`src/rtl/mem_sequencer_pkg.sv`:
```
// Shared types and constants for the memory sequencer: FSM state encoding,
// core memory-op encoding and the NOP loaded into the instruction holder.
package riscV_unrn_pkg;

    typedef enum logic [2:0] {
        FETCH_REQ  = 3'd0,
        FETCH_WAIT = 3'd1,
        EXEC       = 3'd2,
        DATA_REQ   = 3'd3,
        DATA_WAIT  = 3'd4,
        COMMIT     = 3'd5
    } mem_seq_state_t;

    typedef enum logic [1:0] {
        MEM_SIZE_B    = 2'b00,
        MEM_SIZE_H    = 2'b01,
        MEM_SIZE_W    = 2'b10,
        MEM_SIZE_NONE = 2'b11
    } mem_size_t;

    // bit2 = store, bits[1:0] = access size
    typedef struct packed {
        logic      store;
        mem_size_t size;
    } mem_inst_type_t;

    localparam logic [31:0] NOP_INSTR = 32'h0000_0013;

endpackage

```
`src/rtl/mem_sequencer_if.sv`:
```
// Single-port memory bus between the sequencer (master) and the memory (slave).
interface mem_sequencer_if;

    logic        mem_req_o;
    logic [31:0] mem_addr_o;
    logic        mem_we_o;
    logic [3:0]  mem_be_o;
    logic [31:0] mem_wdata_o;
    logic        mem_gnt_i;
    logic        mem_rvalid_i;
    logic [31:0] mem_rdata_i;

    modport master (
        output mem_req_o, mem_addr_o, mem_we_o, mem_be_o, mem_wdata_o,
        input  mem_gnt_i, mem_rvalid_i, mem_rdata_i
    );

    modport slave (
        input  mem_req_o, mem_addr_o, mem_we_o, mem_be_o, mem_wdata_o,
        output mem_gnt_i, mem_rvalid_i, mem_rdata_i
    );

endinterface

```
`src/rtl/mem_lane_gen.sv`:
```
// Byte-lane steering for data accesses: byte enables from size and the low
// address bits, store data replicated across the lanes it may land on.
module mem_lane_gen
    import riscV_unrn_pkg::*;
(
    input  mem_size_t   size_i,
    input  logic [1:0]  addr_lo_i,
    input  logic [31:0] wdata_i,
    output logic [3:0]  be_o,
    output logic [31:0] wdata_o
);

    // Lane selection per access size; no-access yields no enables.
    always_comb begin
        be_o    = 4'b0000;
        wdata_o = 32'h0;
        case (size_i)
            MEM_SIZE_B: begin
                be_o    = 4'b0001 << addr_lo_i;
                wdata_o = {4{wdata_i[7:0]}};
            end
            MEM_SIZE_H: begin
                be_o    = 4'b0011 << {addr_lo_i[1], 1'b0};
                wdata_o = {2{wdata_i[15:0]}};
            end
            MEM_SIZE_W: begin
                be_o    = 4'hF;
                wdata_o = wdata_i;
            end
            default: begin
                be_o    = 4'b0000;
                wdata_o = 32'h0;
            end
        endcase
    end

endmodule

```
`src/rtl/mem_sequencer.sv`:
```
// Multi-cycle fetch/data sequencer sharing one single-port memory bus.
// Optional bus watchdog enabled by defining MEM_SEQ_TIMEOUT_EN.
//
// state      | meaning
// FETCH_REQ  | fetch request on the bus at the PC word address
// FETCH_WAIT | waiting for the instruction response
// EXEC       | core decodes held instruction; step here if no data phase
// DATA_REQ   | load/store request on the bus
// DATA_WAIT  | waiting for the data response (stores wait too)
// COMMIT     | step pulse after a data phase
module mem_sequencer
    import riscV_unrn_pkg::*;
#(
    parameter int unsigned TIMEOUT_CYCLES = 255
) (
    input  logic           clk,
    input  logic           rst,
    input  logic [31:0]    pc_i,
    input  mem_inst_type_t inst_type_i,
    input  logic [31:0]    data_addr_i,
    input  logic [31:0]    wdata_i,
    input  logic           exc_i,
    output logic [31:0]    instr_o,
    output logic [31:0]    rdata_o,
    output logic           step_o,
    mem_sequencer_if.master bus
`ifdef MEM_SEQ_TIMEOUT_EN
    ,
    output logic           bus_err_o
`endif
);

    mem_seq_state_t state_q, state_d;
    logic [31:0]    instr_q, instr_d;
    logic [31:0]    rdata_q, rdata_d;

    logic           req_c;
    logic [31:0]    addr_c;
    logic           we_c;
    logic [3:0]     be_c;
    logic [31:0]    wdata_c;
    logic [3:0]     lane_be;
    logic [31:0]    lane_wdata;

`ifdef MEM_SEQ_TIMEOUT_EN
    localparam int unsigned CNT_W = ($clog2(TIMEOUT_CYCLES + 1) > 8) ?
                                    $clog2(TIMEOUT_CYCLES + 1) : 8;
    logic [CNT_W-1:0] cnt_q, cnt_d, cnt_inc;
    logic             tmo;

    assign cnt_inc = cnt_q + CNT_W'(1);
    // Fires on the cycle the wait count reaches the limit, measured from grant.
    assign tmo     = (cnt_inc == CNT_W'(TIMEOUT_CYCLES));

    logic unused_bits;
    assign unused_bits = ^pc_i[1:0];
`else
    logic unused_bits;
    assign unused_bits = (^pc_i[1:0]) ^ (TIMEOUT_CYCLES == 0);
`endif

    mem_lane_gen u_lane (
        .size_i   (inst_type_i.size),
        .addr_lo_i(data_addr_i[1:0]),
        .wdata_i  (wdata_i),
        .be_o     (lane_be),
        .wdata_o  (lane_wdata)
    );

    // State, instruction holder and load-data holder registers.
    always_ff @(posedge clk or negedge rst) begin
        if (!rst) begin
            state_q <= FETCH_REQ;
            instr_q <= NOP_INSTR;
            rdata_q <= 32'h0;
        end else begin
            state_q <= state_d;
            instr_q <= instr_d;
            rdata_q <= rdata_d;
        end
    end

`ifdef MEM_SEQ_TIMEOUT_EN
    // Watchdog count of cycles spent in a WAIT state.
    always_ff @(posedge clk or negedge rst) begin
        if (!rst) begin
            cnt_q <= '0;
        end else begin
            cnt_q <= cnt_d;
        end
    end
`endif

    // Next-state, capture and bus-request decode.
    always_comb begin
        state_d = state_q;
        instr_d = instr_q;
        rdata_d = rdata_q;
        step_o  = 1'b0;
        req_c   = 1'b0;
        addr_c  = 32'h0;
        we_c    = 1'b0;
        be_c    = 4'b0000;
        wdata_c = 32'h0;
`ifdef MEM_SEQ_TIMEOUT_EN
        bus_err_o = 1'b0;
        cnt_d     = '0;
`endif
        case (state_q)
            FETCH_REQ: begin
                req_c  = 1'b1;
                addr_c = {pc_i[31:2], 2'b00};
                be_c   = 4'hF;
                if (bus.mem_gnt_i) state_d = FETCH_WAIT;
            end
            FETCH_WAIT: begin
                if (bus.mem_rvalid_i) begin
                    instr_d = bus.mem_rdata_i;
                    state_d = EXEC;
                end
`ifdef MEM_SEQ_TIMEOUT_EN
                else begin
                    cnt_d = cnt_inc;
                    if (tmo) begin
                        // Zero decodes as illegal so the core traps.
                        bus_err_o = 1'b1;
                        instr_d   = 32'h0;
                        state_d   = EXEC;
                    end
                end
`endif
            end
            EXEC: begin
                if (inst_type_i.size == MEM_SIZE_NONE || exc_i) begin
                    step_o  = 1'b1;
                    state_d = FETCH_REQ;
                end else begin
                    state_d = DATA_REQ;
                end
            end
            DATA_REQ: begin
                req_c   = 1'b1;
                addr_c  = {data_addr_i[31:2], 2'b00};
                we_c    = inst_type_i.store;
                be_c    = lane_be;
                wdata_c = lane_wdata;
                if (bus.mem_gnt_i) state_d = DATA_WAIT;
            end
            DATA_WAIT: begin
                if (bus.mem_rvalid_i) begin
                    rdata_d = bus.mem_rdata_i;
                    state_d = COMMIT;
                end
`ifdef MEM_SEQ_TIMEOUT_EN
                else begin
                    cnt_d = cnt_inc;
                    if (tmo) begin
                        bus_err_o = 1'b1;
                        rdata_d   = 32'h0;
                        state_d   = COMMIT;
                    end
                end
`endif
            end
            COMMIT: begin
                step_o  = 1'b1;
                state_d = FETCH_REQ;
            end
            default: begin
                state_d = FETCH_REQ;
            end
        endcase
    end

    // The reset state is FETCH_REQ, so the request is masked while held in reset.
    assign bus.mem_req_o   = req_c & rst;
    assign bus.mem_addr_o  = addr_c;
    assign bus.mem_we_o    = we_c;
    assign bus.mem_be_o    = be_c;
    assign bus.mem_wdata_o = wdata_c;

    assign instr_o = instr_q;
    assign rdata_o = rdata_q;

endmodule

```
`src/flat_wrapper.sv`:
```
// flat-port wrapper written by rule: the top's interface ports become plain ports
module mem_sequencer_flat import riscV_unrn_pkg::*;
#(
    parameter int unsigned TIMEOUT_CYCLES = 255
)
  (clk, rst, pc_i, inst_type_i, data_addr_i, wdata_i, exc_i, instr_o, rdata_o, step_o, bus_mem_req_o, bus_mem_addr_o, bus_mem_we_o, bus_mem_be_o, bus_mem_wdata_o, bus_mem_gnt_i, bus_mem_rvalid_i, bus_mem_rdata_i);
  mem_sequencer_if bus_i ();
  input  logic clk;
  input  logic rst;
  input  logic [31:0] pc_i;
  input  mem_inst_type_t inst_type_i;
  input  logic [31:0] data_addr_i;
  input  logic [31:0] wdata_i;
  input  logic exc_i;
  output logic [31:0] instr_o;
  output logic [31:0] rdata_o;
  output logic step_o;
  output wire logic [$bits(bus_i.mem_req_o)-1:0] bus_mem_req_o;
  output wire logic [$bits(bus_i.mem_addr_o)-1:0] bus_mem_addr_o;
  output wire logic [$bits(bus_i.mem_we_o)-1:0] bus_mem_we_o;
  output wire logic [$bits(bus_i.mem_be_o)-1:0] bus_mem_be_o;
  output wire logic [$bits(bus_i.mem_wdata_o)-1:0] bus_mem_wdata_o;
  input wire logic [$bits(bus_i.mem_gnt_i)-1:0] bus_mem_gnt_i;
  input wire logic [$bits(bus_i.mem_rvalid_i)-1:0] bus_mem_rvalid_i;
  input wire logic [$bits(bus_i.mem_rdata_i)-1:0] bus_mem_rdata_i;
  assign bus_mem_req_o = bus_i.mem_req_o;
  assign bus_mem_addr_o = bus_i.mem_addr_o;
  assign bus_mem_we_o = bus_i.mem_we_o;
  assign bus_mem_be_o = bus_i.mem_be_o;
  assign bus_mem_wdata_o = bus_i.mem_wdata_o;
  assign bus_i.mem_gnt_i = bus_mem_gnt_i;
  assign bus_i.mem_rvalid_i = bus_mem_rvalid_i;
  assign bus_i.mem_rdata_i = bus_mem_rdata_i;
  mem_sequencer #(.TIMEOUT_CYCLES(TIMEOUT_CYCLES)) u_core (.clk(clk), .rst(rst), .pc_i(pc_i), .inst_type_i(inst_type_i), .data_addr_i(data_addr_i), .wdata_i(wdata_i), .exc_i(exc_i), .instr_o(instr_o), .rdata_o(rdata_o), .step_o(step_o), .bus(bus_i));
endmodule
```
`config.mk`:
```
export PLATFORM = asap7
export DESIGN_NAME = mem_sequencer_flat
export DESIGN_NICKNAME = d
export VERILOG_FILES = /design/src/rtl/mem_sequencer_pkg.sv /design/src/rtl/mem_sequencer_if.sv /design/src/rtl/mem_lane_gen.sv /design/src/rtl/mem_sequencer.sv /design/src/flat_wrapper.sv
export SDC_FILE = /design/constraint.sdc
export NUM_CORES = 1
export LEC_CHECK = 0
export ABC_AREA = 1
export BUFFER_PORTS_ARGS = -buffer_cell BUFx2_ASAP7_75t_R
export CORE_MARGIN = 1
export CORE_UTILIZATION = 30
export CORNER = BC
export DETAILED_ROUTE_END_ITERATION = 6
export PLACE_DENSITY = 0.7
export REMOVE_ABC_BUFFERS = 1
export SYNTH_ARGS = -nofsm -noshare
export SYNTH_HDL_FRONTEND = slang
export SYNTH_SLANG_ARGS = --single-unit
```
`constraint.sdc`:
```
# times in ps, capacitances in fF
create_clock -name clk -period 226 [get_ports clk]
set_clock_uncertainty 20 [all_clocks]
set_input_delay 56.5 -clock clk [delete_from_list [all_inputs] [get_ports clk]]
set_output_delay 56.5 -clock clk [all_outputs]
set_load 2 [all_outputs]
```
# [After elaboration in Yosys (flattened, before gate mapping)]
# Cells that the tools add are included.
[totals] register_bits=67 out_inout_bits=135 wordCells=40
[classes] n_eq_ne=12 muxes=15 reduce_logical=7 n_shift=2 bitwise=1
[op_table] operator="$pmux 32 s3" count=1
[op_table] operator="$pmux 32 s2" count=1
[op_table] operator="$mux 32" count=1
[op_table] operator="$pmux 3 s5" count=1
[op_table] operator="$mux 3" count=4
[op_table] operator="$pmux 4 s3" count=1
[op_table] operator="$ne 2x2->1 const B" count=4
[op_table] operator="$pmux 4 s2" count=1
[op_table] operator="$eq 3x2->1 const B" count=2
[op_table] operator="$eq 3x3->1 const B" count=2
[op_table] operator="$eq 2x2->1 const B" count=2
[op_table] operator="$reduce_and 2->1" count=2
[op_table] operator="$reduce_and 4->1" count=1
[op_table] operator="$shl 1x2->4 const A" count=1
[op_table] operator="$shl 2x2->4 const A" count=1
[op_table] operator="$eq 3x1->1 const B" count=1
[op_table] operator="$logic_not 3->1" count=1
[op_table] operator="$mux 1" count=3
[op_table] operator="$eq 2x1->1 const B" count=1
[op_table] operator="$logic_not 2->1" count=1
[op_table] operator="$mux 2" count=1
[op_table] operator="$pmux 1 s2" count=1
[op_table] operator="$reduce_or 2->1" count=1
[op_table] operator="$and 1x1->1" count=1
[op_table] operator="$logic_or 1x1->1" count=1

# [Longest topological paths before layout]
[logic_depth] ltp_word=4 mapped_depth=8 depth_no_buf=6

# [By module]
# From an unflattened synthesis, not the netlist that was laid out.
[hier_totals] hier_cells=506 area_unflattened_um2=66.237
[modules_own_cells] mod="mem_sequencer" seq_area_each_um2=25.398 n_inst=1 area_each_um2=55.798 cells_each=414
[modules_own_cells] mod="mem_lane_gen" seq_area_each_um2=0.000 n_inst=1 area_each_um2=10.439 cells_each=92

# [Worst setup path before layout]
# Ideal clock, no wire load.
[synth_timing] kind="input to output" startpoint="input inst_type_i[1] (netlist name)" endpoint="output bus_mem_wdata_o[17]" required_ps=149.5 cell_stages=6 path_slack_ps=-19.6 path_buffers=2 arrival_time_ps=169.1 cell_sequence="BUFx2 NAND2x1 INVx1 BUFx3 AO21x1 AND2x2"
[synth_via] elab_chain_cells=3 elab_cells_between_ends=5 classes_between="eq/ne (2); mux (2); reduce/logical (1)"
[synth_rtl] element="start: declaration" line_no="flat_wrapper.sv:11" source="input mem_inst_type_t inst_type_i;"
[synth_rtl] element="$eq 2x2->1, or another cell as far along" line_no="mem_lane_gen.sv:17" source="case (size_i)"
[synth_rtl] element="$pmux 32 s3 *" line_no="mem_lane_gen.sv:17"
[synth_rtl] element="$mux 32 *" line_no="mem_sequencer.sv:109" source="case (state_q)"
[synth_rtl] element="end: declaration" line_no="flat_wrapper.sv:22" source="output wire logic [$bits(bus_i.mem_wdata_o)-1:0] bus_mem_wdata_o;"
# Every way passes the cells marked *; elsewhere a longest branch is shown, timed or not.

# [Worst setup path after layout]
[layout_timing] startpoint="register u_core.state_q[2]" endpoint="output bus_mem_addr_o[31]"
[layout_via] elab_chain_cells=2 elab_cells_between_ends=3 classes_between="eq/ne (1); mux (1); reduce/logical (1)"
[layout_rtl] element="start: declaration" line_no="mem_sequencer.sv:33" source="mem_seq_state_t state_q, state_d;"
[layout_rtl] element="start signal: assignment" line_no="mem_sequencer.sv:77" source="state_q <= state_d;"
[layout_rtl] element="$eq 3x2->1 or $logic_not 3->1 (tied branches)" line_no="mem_sequencer.sv:109"
[layout_rtl] element="$pmux 32 s2 *" line_no="mem_sequencer.sv:109"
[layout_rtl] element="end: declaration" line_no="flat_wrapper.sv:19" source="output wire logic [$bits(bus_i.mem_addr_o)-1:0] bus_mem_addr_o;"
# Marked as above.

==> metrics.md <==
| Metric | Value |
|---|---|
| CTS buffer count | 9 |
| Fin crit period | 277 ps |
| Final net count | 1010 |
| Setup crit end kind | output pin |
| M2 WL | 617 um |
| YS warnings | 1 |
| Worst Path Arrival | 201 ps |
| M3 WL | 750 um |
| GRT Overall Usage | 8.18% |
| I/O Pins | 271 |
| CP max FO | 31 |
| Root Driver | BUFx4 |
| Post-synthesis sequential area ratio | 40.4% |
| Leakage power | 49.5 nW |
| Min-delay src | bus_mem_rdata_i[23] |
| Critical-path top delay cell | DFFASRHQNx1 |
| Routed vias/inst | 5.95 |
| Failing checks | negative setup slack |
| Vias in the first global route | 5677 |
| Sum of routed wire length over all layers | 1.82 mm |
| Worst Tran Pin Value | 106 ps |
| Largest stage delay, worst path | 50 ps |
| Hold depth | 3 |
| Slew Limit Fails | 0 |
| Number of DRC markers in iteration 0 | 98 |
| Hold Path End | u_core.instr_o[23] |
| Proportion of power drawn by flip-flops and latches | 26.0% |
| N_diodes | 0 |
| First drt pass iteration count | 3 |
| Netlist cell types | 26 |
| Vias | 5855 |
| Mapped Area | 62.9 um2 |
| Final setup viols | 69 |
| Flop-to-flop setup slack | 5 ps |
| Die H | 16.5 um |
| Clock buffer depth | 2 |
| Reg2Reg Depth | 8 |
| Residual DRC count | 0 |
| Total die area | 272 um2 |
| Mean Syn Cell Area | 0.124 um2 |
| First-pass GRT wire length | 2.81 mm |
| Power per Cell Area | 32400 nW/um2 |
| Skew-Pair Late Insertion Delay | 45 ps |
| Port Buffers | 266 |
| Maximum vdd drop | 6740 uV |
| MaxCap Viol Count | 0 |
| Fraction of layout cells with a size suffix above 1 | 42.6% |
| Comb power frac | 61.8% |
| Sw Share | 41.3% |
| Die width | 16.5 um |
| Setup TNS | -3074 ps |
| Seq cells post-synth | 67 |
| Clk sinks | 67 |
| Worst endpoint required time | 150 ps |
| Worst reg2reg path endpoint | u_core.instr_o[26] |
| Crit-path cells | INVx3 > NOR2x2 > BUFx6f > AO32x1 > BUFx2 |
| # H-tree levels | 3 |
| Critical setup path kind | flop to output pin |
| Syn Inst Count | 506 |
| Worst min path class | input port to flop |
| Placed Instances | 963 |
| Internal | 0.00179 W |
| Final Instance Count excl. Fillers | 984 |
| Area Overhead vs Synth | 49.9% |
| Slew headroom | 67.0% |
| Startpoint types | flop |
| Final GP Congestion | 0.603 |
| Wire per inst | 1.85 um |
| CP Buf/Inv Count | 3 |
| Clock network power share | 12.2% |
| RSZ-0062 raised after global routing | true |
| Hold Violations, Final | 0 |
| Status | complete, but fails checks |
| Hpwl dp | 1.48 mm |
| Worst r2r src | u_core.state_q[0] |
| Worst Slack Setup Final | -51.2 ps |
| CTS tree | done |
| Crit share post-route | 123% |
| Row cnt | 53 |
| Initial Utilization | 30.5% |
| Largest net degree at the start of global routing | 68 |
| Remaining Overflow, GRT | 0 |
| Detail Route Antenna Nets | 0 |
| Delay-heaviest family, CP | flip-flops |
| Sw power | 0.00126 W |
| Hold Slack | 2.24 ps |
| Post-layout util | 45.7% |
| Core footprint | 206 um2 |
| Fmax | 3.61 GHz |
| Reg clk slew, reported paths | 17 ps |
| Routed wl M4 | 367 um |
==> final cells by class <==
cell class	instances	area, um2
Clock buffer	15	1.98
Sequential cell	67	25.4
Timing Repair Buffer	325	26.2
Tap cell	106	3.09
Tie cell	69	3.02
Fill cell	1112	112
Multi-Input combinational cell	289	29.6
Inverter	113	5.02
==> how the worst max path moves through the flow <==
stage | start | end | slack (ps) | cells past startpoint
finish | u_core.state_q[2] | bus_mem_addr_o[31] | -51 | 5
CTS | u_core.state_q[0] | bus_mem_be_o[2] | -50 | 7
global route | u_core.state_q[0] | bus_mem_wdata_o[4] | -57 | 7
global placement | inst_type_i[0] | bus_mem_wdata_o[17] | -25 | 8
detailed placement | inst_type_i[0] | bus_mem_wdata_o[16] | -27 | 8
floorplan | u_core.state_q[2] | bus_mem_wdata_o[0] | -93 | 5
==> worst reg2reg max path, stage delays in order (launching register included) <==
cell	delay [ps]
DFFASRHQNx1	53
BUFx3	21
INVx4	7
BUFx3	17
NAND3x2	15
OR2x6	23
BUFx12f	19
NOR2x2	24
AOI21x1	10
==> layout by cell type (no fill, tap or decap) <==
cell type | synthesis | routed
BUFx12 | 0 | 2
OR4x1 | 1 | 1
AO21x1 | 42 | 41
BUFx4 | 0 | 9
AO21x2 | 0 | 1
AO32x1 | 31 | 31
TIEHIx1 | 1 | 67
BUFx12f | 0 | 1
TIELOx1 | 1 | 2
AND3x1 | 11 | 11
NOR3x2 | 0 | 1
OR2x6 | 0 | 1
BUFx8 | 0 | 3
NAND2x2 | 4 | 5
NAND3x1 | 4 | 4
NOR2x1 | 53 | 51
INVx4 | 1 | 1
AND2x2 | 10 | 9
BUFx6f | 8 | 18
BUFx3 | 6 | 64
NAND2x1 | 54 | 53
INVx1 | 111 | 111
BUFx4f | 1 | 1
AOI21x1 | 31 | 31
OA21x2 | 9 | 9
BUFx2 | 20 | 242
AND2x4 | 0 | 1
NAND3x2 | 1 | 1
INVx3 | 1 | 1
DFFASRHQNx1 | 67 | 67
NOR2x2 | 2 | 4
OAI21x1 | 34 | 34
==> synthesized netlist by cell type (all sizes together) <==
cell type,count,area [um2]
OA21,9,0.919
AO21,42,3.67
DFFASRHQN,67,25.4
TIEHI,1,0.0437
TIELO,1,0.0437
AOI21,31,3.62
AND3,11,0.962
NAND3,5,0.933
INV,113,5.02
OAI21,34,3.97
AND2,10,0.875
OR4,1,0.102
NOR2,55,4.93
BUF,35,3.27
AO32,31,3.62
NOR3,1,0.160
NAND2,58,5.31
OR2,1,0.0875
==> logic make-up (layout without fill, tap and decap cells) <==
group / Yosys count / in the layout / share of synthesized area (%)
and+or+nand+nor: 142 / 142 / 21.2
other: 2 / 69 / 0.139
AOI/OAI and AO/OA: 147 / 147 / 25.1
DFF: 67 / 67 / 40.4
buffers and inverters: 148 / 453 / 13.2
==> flip-flops by register name (all words and copies together), names as in the netlist <==
register,count
u_core.state_q,3
u_core.rdata_o,32
u_core.instr_o,32
==> power groups by stage <==
stage | clock network, W | registers, W | logic [W]
floorplan | 0 | 0.000830 | 0.00107
global placement | 0 | 0.000808 | 0.00180
detailed placement | 0 | 0.000811 | 0.00181
CTS | 0.000377 | 0.000797 | 0.00189
global route | 0.000390 | 0.000804 | 0.00199
finish | 0.000373 | 0.000795 | 0.00189
==> routing by layer <==
metal	global-route usage [%]	part of all wire, %	vias up
M2	17.0	34	3009
M1	-	-	2263
M3	14.5	41	488
M5	2.35	4.5	2
M7	0	0	-
M6	0	0	0
M4	6.75	20	93
==> per-stage QoR <==
step	setup WS [ps]	instance area, um2	power [W]
after floorplan	-92.9	62.6	0.00190
after global placement	-25.1	90.6	0.00261
after detailed placement	-26.6	90.6	0.00262
after CTS	-50.4	93.8	0.00306
after global routing	-56.5	94.3	0.00318
final	-51.2	94.3	0.00306
==> what timing repair did <==
item / 4_1_cts / 5_1_grt
gates resized for setup: 35 / 9
cloned: 2 / 0
setup buffers: 4 / 1
pin swaps: 1 / 5
setup endpoints to repair: 69 / 90
hold buffers: 0 / 0
(Power assumes the default switching activity.)
